### src/rtl/instr_encoder_pkg.sv
// Shared RV32I encode/decode constants and enums for the addi/bne subset.
package instr_encoder_pkg;

  localparam logic [6:0] OP_IMM    = 7'b0010011;
  localparam logic [6:0] OP_BRANCH = 7'b1100011;

  localparam logic [2:0] F3_ADDI = 3'b000;
  localparam logic [2:0] F3_BNE  = 3'b001;

  typedef enum logic {
    OP_ADDI = 1'b0,
    OP_BNE  = 1'b1
  } op_e;

  typedef enum logic [1:0] {
    IDLE = 2'd0,
    LOAD = 2'd1,
    DONE = 2'd2
  } state_e;

endpackage

### src/rtl/instr_encoder_rv_field_pack.sv
// Combinational packer: instruction record fields -> 32-bit RV32I word,
// flagging immediates that cannot be represented in the target format.
module rv_field_pack
  import instr_encoder_pkg::*;
(
  input  op_e         op,
  input  logic [4:0]  rd,
  input  logic [4:0]  rs1,
  input  logic [4:0]  rs2,
  input  logic [12:0] imm,
  output logic [31:0] word,
  output logic        illegal
);

  // Select the I-type or B-type layout; illegal marks out-of-range or odd offsets.
  always_comb begin
    word    = '0;
    illegal = 1'b0;
    case (op)
      OP_ADDI: begin
        word    = {imm[11:0], rs1, F3_ADDI, rd, OP_IMM};
        illegal = (imm[12] != imm[11]);
      end
      OP_BNE: begin
        word    = {imm[12], imm[10:5], rs2, rs1, F3_BNE, imm[4:1], imm[11], OP_BRANCH};
        illegal = imm[0];
      end
      default: begin
        word    = '0;
        illegal = 1'b1;
      end
    endcase
  end

endmodule

### src/rtl/instr_encoder.sv
// Program loader: accepts decoded records, encodes them and writes the words
// sequentially into instruction memory starting at BASE_ADDR.
//
// state | meaning
// IDLE  | waiting for the first start pulse after reset
// LOAD  | accepting records, one registered write per accepted legal record
// DONE  | last record seen or memory full; waits for start
module instr_encoder
  import instr_encoder_pkg::*;
#(
  parameter int DEPTH      = 64,
  parameter int ADDR_WIDTH = 8,
  parameter int BASE_ADDR  = 0
) (
  input  logic                       clk,
  input  logic                       rst_n,
  input  logic                       start,
  input  logic                       in_valid,
  output logic                       in_ready,
  input  logic                       in_op,
  input  logic [4:0]                 in_rd,
  input  logic [4:0]                 in_rs1,
  input  logic [4:0]                 in_rs2,
  input  logic [12:0]                in_imm,
  input  logic                       in_last,
  output logic                       wr_en,
  output logic [ADDR_WIDTH-1:0]      wr_addr,
  output logic [31:0]                wr_data,
  output logic                       busy,
  output logic                       done,
  output logic                       err,
  output logic [$clog2(DEPTH):0]     word_count
);

  localparam int CW = $clog2(DEPTH) + 1;
  localparam logic [CW-1:0]         DEPTH_C = CW'(DEPTH);
  localparam logic [CW:0]           DEPTH_W = (CW+1)'(DEPTH);
  localparam logic [ADDR_WIDTH-1:0] BASE_C  = ADDR_WIDTH'(BASE_ADDR);
  localparam logic [ADDR_WIDTH-1:0] STEP_C  = ADDR_WIDTH'(4);

  state_e                r_state;
  logic                  r_wr_en;
  logic [ADDR_WIDTH-1:0] r_wr_addr;
  logic [31:0]           r_wr_data;
  logic [ADDR_WIDTH-1:0] r_addr;
  logic                  r_err;
  logic [CW-1:0]         r_word_count;

  logic [31:0]           w_word;
  logic                  w_illegal;
  logic [CW:0]           w_fill;
  logic [CW-1:0]         w_wc_inc;
  logic                  w_ready;
  logic                  w_accept;

  rv_field_pack u_pack (
    .op      (op_e'(in_op)),
    .rd      (in_rd),
    .rs1     (in_rs1),
    .rs2     (in_rs2),
    .imm     (in_imm),
    .word    (w_word),
    .illegal (w_illegal)
  );

  // A write still in the output register counts against capacity.
  assign w_fill   = {1'b0, r_word_count} + (CW+1)'(r_wr_en);
  assign w_wc_inc = r_word_count + CW'(1);
  assign w_ready  = (r_state == LOAD) && (w_fill < DEPTH_W) && !start;
  assign w_accept = in_valid && w_ready;

  // FSM, address/word counters and the registered memory-write port.
  always_ff @(posedge clk or negedge rst_n) begin
    if (!rst_n) begin
      r_state      <= IDLE;
      r_wr_en      <= 1'b0;
      r_wr_addr    <= '0;
      r_wr_data    <= '0;
      r_addr       <= BASE_C;
      r_err        <= 1'b0;
      r_word_count <= '0;
    end else begin
      r_wr_en <= 1'b0;
      if (r_wr_en && (r_word_count != DEPTH_C))
        r_word_count <= w_wc_inc;

      if (start) begin
        r_state      <= LOAD;
        r_word_count <= '0;
        r_addr       <= BASE_C;
        r_err        <= 1'b0;
      end else begin
        case (r_state)
          LOAD: begin
            if (w_accept) begin
              if (w_illegal) begin
                r_err <= 1'b1;
              end else begin
                r_wr_en   <= 1'b1;
                r_wr_addr <= r_addr;
                r_wr_data <= w_word;
                r_addr    <= r_addr + STEP_C;
              end
              if (in_last)
                r_state <= DONE;
            end
            // Final word of a full memory is leaving the output register.
            if (r_wr_en && (w_wc_inc >= DEPTH_C))
              r_state <= DONE;
          end
          default: r_state <= r_state;
        endcase
      end
    end
  end

  assign in_ready   = w_ready;
  assign wr_en      = r_wr_en;
  assign wr_addr    = r_wr_addr;
  assign wr_data    = r_wr_data;
  assign busy       = (r_state == LOAD);
  assign done       = (r_state == DONE);
  assign err        = r_err;
  assign word_count = r_word_count;

endmodule
### config.mk
export PLATFORM = ihp-sg13g2
export DESIGN_NAME = instr_encoder
export DESIGN_NICKNAME = d
export VERILOG_FILES = /design/src/rtl/instr_encoder_pkg.sv /design/src/rtl/instr_encoder_rv_field_pack.sv /design/src/rtl/instr_encoder.sv
export SDC_FILE = /design/constraint.sdc
export NUM_CORES = 1
export LEC_CHECK = 0
export ABC_AREA = 1
export BUFFER_PORTS_ARGS = -buffer_cell sg13g2_buf_1
export CAP_MARGIN = 25
export CORE_UTILIZATION = 48
export DETAILED_ROUTE_END_ITERATION = 10
export GPL_ROUTABILITY_DRIVEN = 0
export MAX_ROUTING_LAYER = Metal4
export PLACE_DENSITY_LB_ADDON = 0.25
export SKIP_LAST_GASP = 1
export SLEW_MARGIN = 10
export SYNTH_ARGS = -nofsm -noshare
export SYNTH_HDL_FRONTEND = slang
export SYNTH_HIERARCHICAL = 1
export SYNTH_SLANG_ARGS = --single-unit
### constraint.sdc
create_clock -name clk -period 1.23 [get_ports clk]
set_clock_uncertainty 0.15 [all_clocks]
set_input_delay 0.0615 -clock clk [delete_from_list [all_inputs] [get_ports clk]]
set_output_delay 0.0615 -clock clk [all_outputs]
set_load 0.005 [all_outputs]
Yosys cells after proc, flatten, opt, wreduce, memory -nomap -nowiden. Cells that the tools add are included.

Register bits: 59. Bits of input ports: 34. Output and inout port bits: 52. Logic and storage cells: 57.

Add/sub/neg operators: 3. Order comparisons: 2. Eq/ne operators: 5. Multiplexer cells: 21. Bitwise gates (word level): 3. Reductions and logical operators: 16.

Operators by type and width (number): 32-bit one-hot mux with 2 select lines (1); 8-bit two-way mux (4); 7-bit two-way mux (2); 2-bit two-way mux (5); 3-bit AND reduction (3); 7-bit by 1-bit adder with 8-bit output (1); 8-bit by 3-bit adder with 8-bit output, second input constant (1); 8-bit by 7-bit < comparator with 1-bit output, second input constant (1); 1-bit two-way mux (8); 2-bit nonzero test (4); 7-bit by 1-bit adder with 7-bit output, second input constant (1); 7-bit greater-or-equal comparator, second input constant (1); 7-bit inequality test, second input constant (1); 3-bit nonzero test (2); 1-bit logical AND (5); 4-bit AND reduction (1); 1-bit inverter (3); 2-bit by 1-bit == test with 1-bit output, second input constant (1); 2-bit == test, second input constant (1); 2-bit inequality test, second input constant (1); 1-bit one-hot mux with 2 select lines (1); 1-bit zero test (1); 1-bit inequality test (1).

Longest topological paths before layout. Gate-level depths: netlist of the first run.

Depth after elaboration: 9. Mapped depth: 9. Depth with buffers taken out: 9.

Cells and area by module. Netlist of the first run, hierarchy kept.

By module, submodules not included: instr_encoder (instances 1, cells each 197, area each 4262.0 um^2, seq. area each 2694.4 um^2); rv_field_pack (instances 1, cells each 51, area each 515.3 um^2, seq. area each 0.0 um^2).

Least setup slack after synthesis of the first run. Ideal clock, no wire load.

Path kind: register to register. Start: register r_state[1]. End: register r_wr_addr[7], in the netlist wr_addr[7]. Setup time: 0.122 ns. Arrival time: 0.940 ns. Required time: 0.958 ns. Slack: 0.018 ns. Cell stages (with the launch flop): 9. Buffers on the path: 2. Clock period less this slack: 1.212 ns. Cell sequence: dfrbpq_1 > inv_2 > nand2_1 > nor3_2 > nand3_1 > nor2_2 > buf_8 > buf_8 > mux2_1.

Cells in the longest elaborated chain, start to end: 5.

Ends and longest elaborated chain: from (decl) (RTL line instr_encoder.sv:41) `state_e r_state;`; from (signal assigned) (RTL line instr_encoder.sv:111) `default: r_state <= r_state;`; 2-bit by 1-bit == test with 1-bit output (*) (RTL line instr_encoder.sv:69, instr_encoder.sv:93); 1-bit logical AND (2 in a row) (RTL line instr_encoder.sv:69) `assign w_ready = (r_state == LOAD) && (w_fill < DEPTH_W) && !start;`; 1-bit logical AND (RTL line instr_encoder.sv:70) `assign w_accept = in_valid && w_ready;`; 4-bit AND reduction (no line) (*); to (signal assigned) (RTL line instr_encoder.sv:100) `r_wr_addr <= r_addr;`; to (decl) (RTL line instr_encoder.sv:43) `logic [ADDR_WIDTH-1:0] r_wr_addr;`.

Every way passes the cells marked *; elsewhere a longest branch is shown, timed or not. A chain may end at the register's enable or synchronous reset.

Worst setup path in the final report of the first run.
Start: register r_word_count[0], in the netlist word_count[0]. End: register r_addr[6].

Cells in the longest elaborated chain, start to end: 7.

Ends and longest elaborated chain: from (decl) (RTL line instr_encoder.sv:47) `logic [CW-1:0] r_word_count;`; from (signal assigned) (RTL line instr_encoder.sv:85) `r_word_count <= w_wc_inc;`; 7-bit by 1-bit adder with 8-bit output (RTL line instr_encoder.sv:67) `assign w_fill = {1'b0, r_word_count} + (CW+1)'(r_wr_en);`; 8-bit by 7-bit < comparator with 1-bit output (RTL line instr_encoder.sv:69); 1-bit logical AND (2 in a row) (RTL line instr_encoder.sv:69); 1-bit logical AND (RTL line instr_encoder.sv:70); 2-bit nonzero test (no line); 3-bit AND reduction (no line); to (signal assigned) (RTL line instr_encoder.sv:102) `r_addr <= r_addr + STEP_C;`; to (decl) (RTL line instr_encoder.sv:45) `logic [ADDR_WIDTH-1:0] r_addr;`.

Every way passes these cells.

==> summary.md, run 1 <==
| Metric | Value |
|---|---|
| H-tree depth | 3 |
| Largest area contributor in the netlist | dfrbpq_1 |
| WL Metal4 | 79 um |
| Synthesized instance count | 248 |
| Setup TNS | -0.954 ns |
| Post-DRT Antenna Nets | 0 |
| Worst setup SP type | flop |
| GRT Total Usage | 0.0992 |
| DRC violation count after routing | 0 |
| Fin crit period | 1.28 ns |
| FF-to-FF path depth | 10 |
| Most instantiated library cell after synthesis | dfrbpq_1 |
| CP Depth | 10 |
| Worst-Margin Slew | 0.217 ns |
| Power Density | 665 nW/um2 |
| GRT overflow | 0 |
| Fmax | 0.782 GHz |
| Final setup violation count | 35 |
| DR vias/cell | 5.17 |
| Setup repair after global routing missed its margin | true |
| Area grow syn2layout | 32.7% |
| #FFs+latches synth | 55 |
| Count of final hold-check violations | 0 |
| Final period util | 1.04 |
| Global-route wire length before repair | 14,500 um |
| Data required, critical path | 1.18 ns |
| Crit-path max FO | 8 |
| Clock slew at reported path FFs | 0.05 ns |
| Synth Flop Type | dfrbpq_1 |
| Die extent in x | 135 um |
| Worst rel slew slack | 0.913 |
| Seq/Total Area, Yosys | 0.564 |
| Leak | 259 nW |
| Sink Count | 55 |
| Clock Root Buffer | buf_4 |
| Starting Density | 0.489 |
| Post-synth top area share | 0.564 |
| Tap cells | 0 |
| Number of I/O pins | 86 |
| Post-Layout Cell Count | 397 |
| Avg Inst Size Synth | 19.3 um2 |
| Detailed Route Iter0 Violations | 120 |
| Drt wl/cell | 23.3 um |
| PnR worst setup slack | -0.0492 ns |
| Vias in the first global route | 2,218 |
| CP endpoint kind | flop |
| Routed wl Metal3 | 3950 um |
| Metal2 Wirelength | 5210 um |
| Initial antenna violation count | 0 |
| Critical Path AT | 1.23 ns |
| Worst hold path type | input port to asynchronous set/reset pin |
| # port buffers | 83 |
| Initial DRT Pass Iterations | 4 |
| Area of the mapped netlist | 4780 um2 |
| Post-DP HPWL | 6750 um |
| Placed cell count | 342 |
| Total core area | 9770 um2 |
| Synth warn | 4 |
| Top cell types by occurrence after synthesis | 55 x dfrbpq_1, 34 x mux2_1, 31 x nand2_1 |
| Delay-heaviest family, CP | simple AND/OR/NAND/NOR gates |
| CTS tree | done |
| Largest net degree at the start of global routing | 9 |
| Total CTS buffers | 9 |
| Via count | 2,052 |
| Clock Path Buffers | 2 |
| Leading post-synthesis cells by cell area | dfrbpq_1 56%, mux2_1 13%, nand2_1 4.7%, buf_1 3.3%, nor2_1 2.4% |
| Final net count | 432 |
| Kind of critical path | flop to flop |
| Buffers & Inverters on Critical Path | 2 |
| CP peak stage delay | 0.20 ns |
| Clock latency on the worst-skew pair | 0.23 ns |
| Die ar. | 18,200 um2 |
| Failing checks | negative setup slack |
| Die H | 135 um |
| # diodes | 0 |
| Netlist cell types | 27 |
| Row Count | 26 |
| Peak supply drop | 8100 uV |
| Max-cap violations | 0 |
| Crit-path most repeated cell | nor2_2 |
| CP max-delay cell | dfrbpq_2 |
| Detailed Route WL | 9240 um |
| CP Cell Sequence | nand2_2 > nor2_2 > nand3_1 > nand3_1 > nor2_2 > buf_8 > buf_1 > nor2_2 > nand2_2 > o21ai_1 |
| Slew Limit Fails | 0 |
| Share of cells above drive strength 1 | 0.121 |
| Max-fanout violation count | 0 |
| Status | finished, violations left |
==> worst register-to-register path, stage by stage, from the launching register on <==
cell	delay [ns]
dfrbpq_2	0.20
nand2_2	0.05
nor2_2	0.07
nand3_1	0.13
nand3_1	0.11
nor2_2	0.08
buf_8	0.10
buf_1	0.07
nor2_2	0.09
nand2_2	0.06
o21ai_1	0.04
==> cell type report <==
cell class / instances / area, um2
flip-flops and latches: 55 / 2700
tie cells: 8 / 58.1
clock inverters: 1 / 5.44
fillers: 485 / 3430
clock buffers: 9 / 131
repair buffers: 164 / 1700
inverters: 21 / 118
multi-input cells: 139 / 1620
==> report_power, final <==
group	internal [W]	switching [W]	total, W
sequential	0.00282	0.0000990	0.00291
clock	0.000273	0.000365	0.000638
combinational	0.000403	0.000261	0.000664
==> per-layer routing <==
metal | up-vias | GRT usage | share of wire
Metal5 | - | - | 0
Metal4 | 0 | 0 | 0.0085
Metal3 | 22 | 0.109 | 0.43
Metal2 | 902 | 0.185 | 0.56
Metal1 | 1128 | - | -
==> cells by family (layout without fill, tap and decap cells) <==
family          Yosys count  count (layout)  synth area share
xor+xnor                  2               2           0.00608
other cells               3               8           0.00456
buf+inv                  51             195             0.103
flops                    55              55             0.564
compound gates           22              22            0.0418
simple gates             76              76             0.131
mux                      39              39             0.150
==> registers in the layout (all words and copies together) (netlist names) <==
register / cells
wr_data: 32
word_count: 7
r_addr: 6
wr_addr: 6
r_state: 2
err: 1
wr_en: 1
==> final timing paths <==
path                                from     endpoint  slack (ns)
max                        word_count[0]    r_addr[6]       -0.05
min                                rst_n   wr_data[2]       0.008
max reg2reg                word_count[0]    r_addr[6]       -0.05
min reg2reg                   wr_addr[2]   wr_addr[2]        0.16
max in group asynchronous          rst_n  wr_data[27]        0.64
min in group clk              in_imm[11]   wr_data[7]        0.02
==> per-stage QoR <==
step / util / total power [W] / worst slack (ns) / area (um2) / hold slack (ns)
4_1_cts: 0.631 / 0.00422 / -0.0109 / 6160 / 0.00874
3_5_place_dp: 0.557 / 0.00353 / -0.0288 / 5440 / 0.101
5_1_grt: 0.649 / 0.00440 / -0.155 / 6340 / 0.00427
6_report: 0.649 / 0.00422 / -0.0492 / 6340 / 0.00754
3_3_place_gp: 0.557 / 0.00351 / 0.00681 / 5440 / 0.0986
2_1_floorplan: - / 0.00323 / 0.0178 / 4810 / 0.00851
==> cells in the final DEF, fill, tap and decap left out <==
cell	count
buf_1	118
dfrbpq_1	51
mux2_1	34
dlygate4sd3_1	32
nand2_1	28
inv_1	20
nor2_1	14
a21oi_1	11
nand3_1	10
o21ai_1	10
buf_4	9
tielo	6
buf_8	6
buf_2	5
mux2_2	5
nand2_2	4
nor2_2	4
dfrbpq_2	4
nor3_2	3
nand2b_1	3
nor2b_1	3
buf_16	3
inv_2	2
and2_1	2
xnor2_1	2
tiehi	2
nor2b_2	1
nor3_1	1
nand3b_1	1
nor4_2	1
nand4_1	1
a21oi_2	1
==> timing repair <==
item	in CTS	in global routing
pin swaps	4	4
setup buffers	6	8
hold buffers	32	0
endpoints found under the setup margin	34	50
resized for setup	7	14
endpoints found under the hold margin	25	0
No activity file was read; power rests on OpenSTA's default activity.
==> run 2, diff against run 1 <==
Settings changed: CORE_UTILIZATION 48 to 46, SYNTH_HIERARCHICAL 1 to not set.
==> run 2 against run 1 <==
  * The flow still finishes with violations (negative setup slack)
  * Count of clock-buffer cells in the layout unchanged
  * Synthesized cell count decreased by 8.9%
  * Fmax increased by 3.1%
  * Routed wire length decreased by 5.8%
  * Flip-flop and latch count decreased by 7
  * First-iteration DRC count decreased by 29%
  * Setup slack improved by 0.039 ns
  * Cell area decreased by 8.0%
  * Register-to-register slack improved by 0.04 ns
  * Total power decreased by 14%
  * Combinational power decreased by 18%
  * Critical endpoint is now wr_addr[4]
  * Highest routed layer unchanged
==> summary.md, run 2 <==
| Metric | Value |
|---|---|
| Metal4 global-route usage | 0.00356 |
| CP peak stage delay | 0.20 ns |
| Max-fanout violation count | 0 |
| Largest net degree at the start of global routing | 9 |
| Post-DP HPWL | 6130 um |
| Worst-Margin Slew | 0.203 ns |
| Final period util | 1.01 |
| Via count | 2,004 |
| Leak | 215 nW |
| Number of I/O pins | 86 |
| H-tree depth | 3 |
| Gr busiest metal | Metal2 |
| Max-cap violations | 0 |
| GRT overflow | 0 |
| Clock slew at reported path FFs | 0.05 ns |
| Synth Flop Type | dfrbpq_1 |
| P_sw | 0.000622 W |
| Status | finished, violations left |
| Post-synth top area share | 0.563 |
| Area grow syn2layout | 39.7% |
| Synth warn | 1 |
| Initial DRT Pass Iterations | 4 |
| # diodes | 0 |
| Clock Path Buffers | 2 |
| Worst setup SP type | flop |
| Worst hold path type | input port to flop |
| Failing checks | negative setup slack |
| Delay-heaviest family, CP | simple AND/OR/NAND/NOR gates |
| Peak supply drop | 8200 uV |
| Die extent in x | 130 um |
| DR vias/cell | 5.13 |
| Initial antenna violation count | 0 |
| Synthesized instance count | 226 |
| Share of cells above drive strength 1 | 0.141 |
| Slew Limit Fails | 0 |
| #FFs+latches synth | 48 |
| Flop pwr share | 0.686 |
| Detailed Route Iter0 Violations | 85 |
| Post-DRT Antenna Nets | 0 |
| Detailed Route WL | 8710 um |
| Post-synthesis compound-gate area fraction | 0.0891 |
| WL Metal4 | 198 um |
| Clock Power Share | 0.163 |
| Die H | 130 um |
| Avg Inst Size Synth | 18.5 um2 |
| Routed wl Metal3 | 3730 um |
| Final net count | 427 |
| Fmax | 0.806 GHz |
| CP endpoint kind | flop |
| Int Pwr | 0.00299 W |
| Largest family of logic cells by synthesized area | simple AND/OR/NAND/NOR gates |
| DRC violation count after routing | 0 |
| Top cell types by occurrence after synthesis | 48 x dfrbpq_1, 29 x nand2_1, 21 x a21oi_1 |
| Count of final hold-check violations | 0 |
| Most frequent cells in the layout | 113 x buf_1, 45 x dfrbpq_1, 37 x dlygate4sd3_1, 29 x nand2_1, 20 x o21ai_1 |
| CP Cell Sequence | inv_4 > nand2_2 > nor3_2 > nand3_1 > nor2b_2 > buf_8 > buf_1 > mux2_2 |
| Seq/Total Area, Yosys | 0.563 |
| Total CTS buffers | 9 |
| Area of the mapped netlist | 4170 um2 |
| Fin crit period | 1.24 ns |
| Leading post-synthesis cells by cell area | dfrbpq_1 56%, mux2_1 5.2%, nand2_1 5.0%, a21oi_1 4.6%, o21ai_1 4.3% |
| GRT Total Usage | 0.0974 |
| Switching share of power | 0.172 |
| Kind of critical path | flop to flop |
| Global-route wire length before repair | 13,400 um |
| Netlist cell types | 28 |
| Starting Density | 0.486 |
| Largest register FFs | 25 |
| Largest area contributor in the netlist | dfrbpq_1 |
| Xor and xnor area share after synthesis | 0.00696 |
| PnR worst setup slack | -0.0105 ns |
| Vias in the first global route | 2,183 |
| Die ar. | 17,000 um2 |
| Buffers & Inverters on Critical Path | 3 |
| Clock latency on the worst-skew pair | 0.23 ns |
| CP max-delay cell | dfrbpq_2 |
| Simple-gate portion of the synthesized area | 0.168 |
| Data required, critical path | 1.19 ns |
| Post-synthesis mux area share | 0.0665 |
| Metal2 GRT Util | 0.177 |
| Total core area | 8580 um2 |
| Row Count | 24 |
| Clock Root Buffer | buf_4 |
| Power Density | 619 nW/um2 |
| Final setup violation count | 9 |
| Crit-path max FO | 8 |
| Sink Count | 48 |
| # port buffers | 79 |
| Critical Path AT | 1.20 ns |
| Metal2 Wirelength | 4780 um |
| Pre-CTS WS | -0.0103 ns |
| Drt wl/cell | 22.3 um |
| Most instantiated library cell after synthesis | dfrbpq_1 |
| Setup TNS | -0.0429 ns |
| Worst rel slew slack | 0.919 |
| Metal3 usage | 0.108 |
| Tap cells | 0 |
| Logic pwr share | 0.151 |
| Setup repair after global routing missed its margin | true |
| Commonest non-fill, non-tap cell in the layout | buf_1 |
| CTS tree | done |
[run 2: cell types whose count changed after synthesis, sizes merged, moves of 3 or more]
cell	before	now
dfrbpq	55	48
nor2	18	12
inv	21	18
a21oi	12	21
nor2b	4	16
buf	30	19
mux2	39	15
o21ai	10	20
[run 2: routing by layer]
metal   part of all wire  vias to the layer above
Metal1                 -                     1095
Metal5                 0                        -
Metal4             0.023                        0
Metal3              0.43                       24
Metal2              0.55                      885
[run 2: per-stage QoR]
step / instances / hold WS [ns] / utilization / power (W) / cell area [um2]
finish: 391 / 0.0224 / 0.679 / 0.00361 / 5830
global route: 391 / 0.0382 / 0.679 / 0.00376 / 5830
CTS: 376 / 0.0171 / 0.652 / 0.00360 / 5590
detailed placement: 328 / 0.101 / 0.564 / 0.00294 / 4840
global placement: 328 / 0.0976 / 0.564 / 0.00293 / 4840
floorplan: 231 / -0.0358 / - / 0.00272 / 4210
[run 2: power groups by stage]
stage / clock, W / combinational [W] / sequential, W
after floorplan: 0 / 0.000221 / 0.00250
after global placement: 0 / 0.000435 / 0.00250
after detailed placement: 0 / 0.000442 / 0.00250
after CTS: 0.000604 / 0.000522 / 0.00247
after global routing: 0.000658 / 0.000605 / 0.00249
final: 0.000588 / 0.000545 / 0.00248
[run 2: layout make-up]
class,instances,area [um2]
Sequential cell,48,2360
Inverter,18,122
Multi-Input combinational cell,140,1420
Timing Repair Buffer,170,1760
Tie cell,6,43.5
Clock buffer,9,131
Fill cell,416,2750
[run 2: cell families after synthesis]
kind of cell              after synthesis
DFF                                    48
xor gates and xnor gates                2
buffers and inverters                  37
other                                   1
and+or+nand+nor                        82
AOI/OAI and AO/OA                      41
muxes                                  15
[run 2: path summary, 6_finish.rpt]
check	start	endpoint	slack (ns)	cells past startpoint
max	r_state[1]	wr_addr[4]	-0.01	8
min	start	err	0.02	3
max in group asynchronous	rst_n	r_state[0]	0.30	4
min in group asynchronous	rst_n	wr_data[29]	0.33	2
min reg2reg	wr_data[10]	wr_data[10]	0.14	2
max reg2reg	r_state[1]	wr_addr[4]	-0.01	8
[run 2: worst reg2reg max path: cells and delay by family (launching register included)]
family / cells / stage delay [ns]
muxes: 1 / 0.17
and+or+nand+nor: 4 / 0.38
DFF: 1 / 0.20
buffers and inverters: 3 / 0.23
[run 2: what timing repair did]
action / 4_1_cts / 5_1_grt
pin swaps: 3 / 10
setup buffers: 2 / 15
resized for setup: 3 / 22
hold buffers: 37 / 0
hold endpoints to repair: 27 / 0
endpoints found under the setup margin: 10 / 37
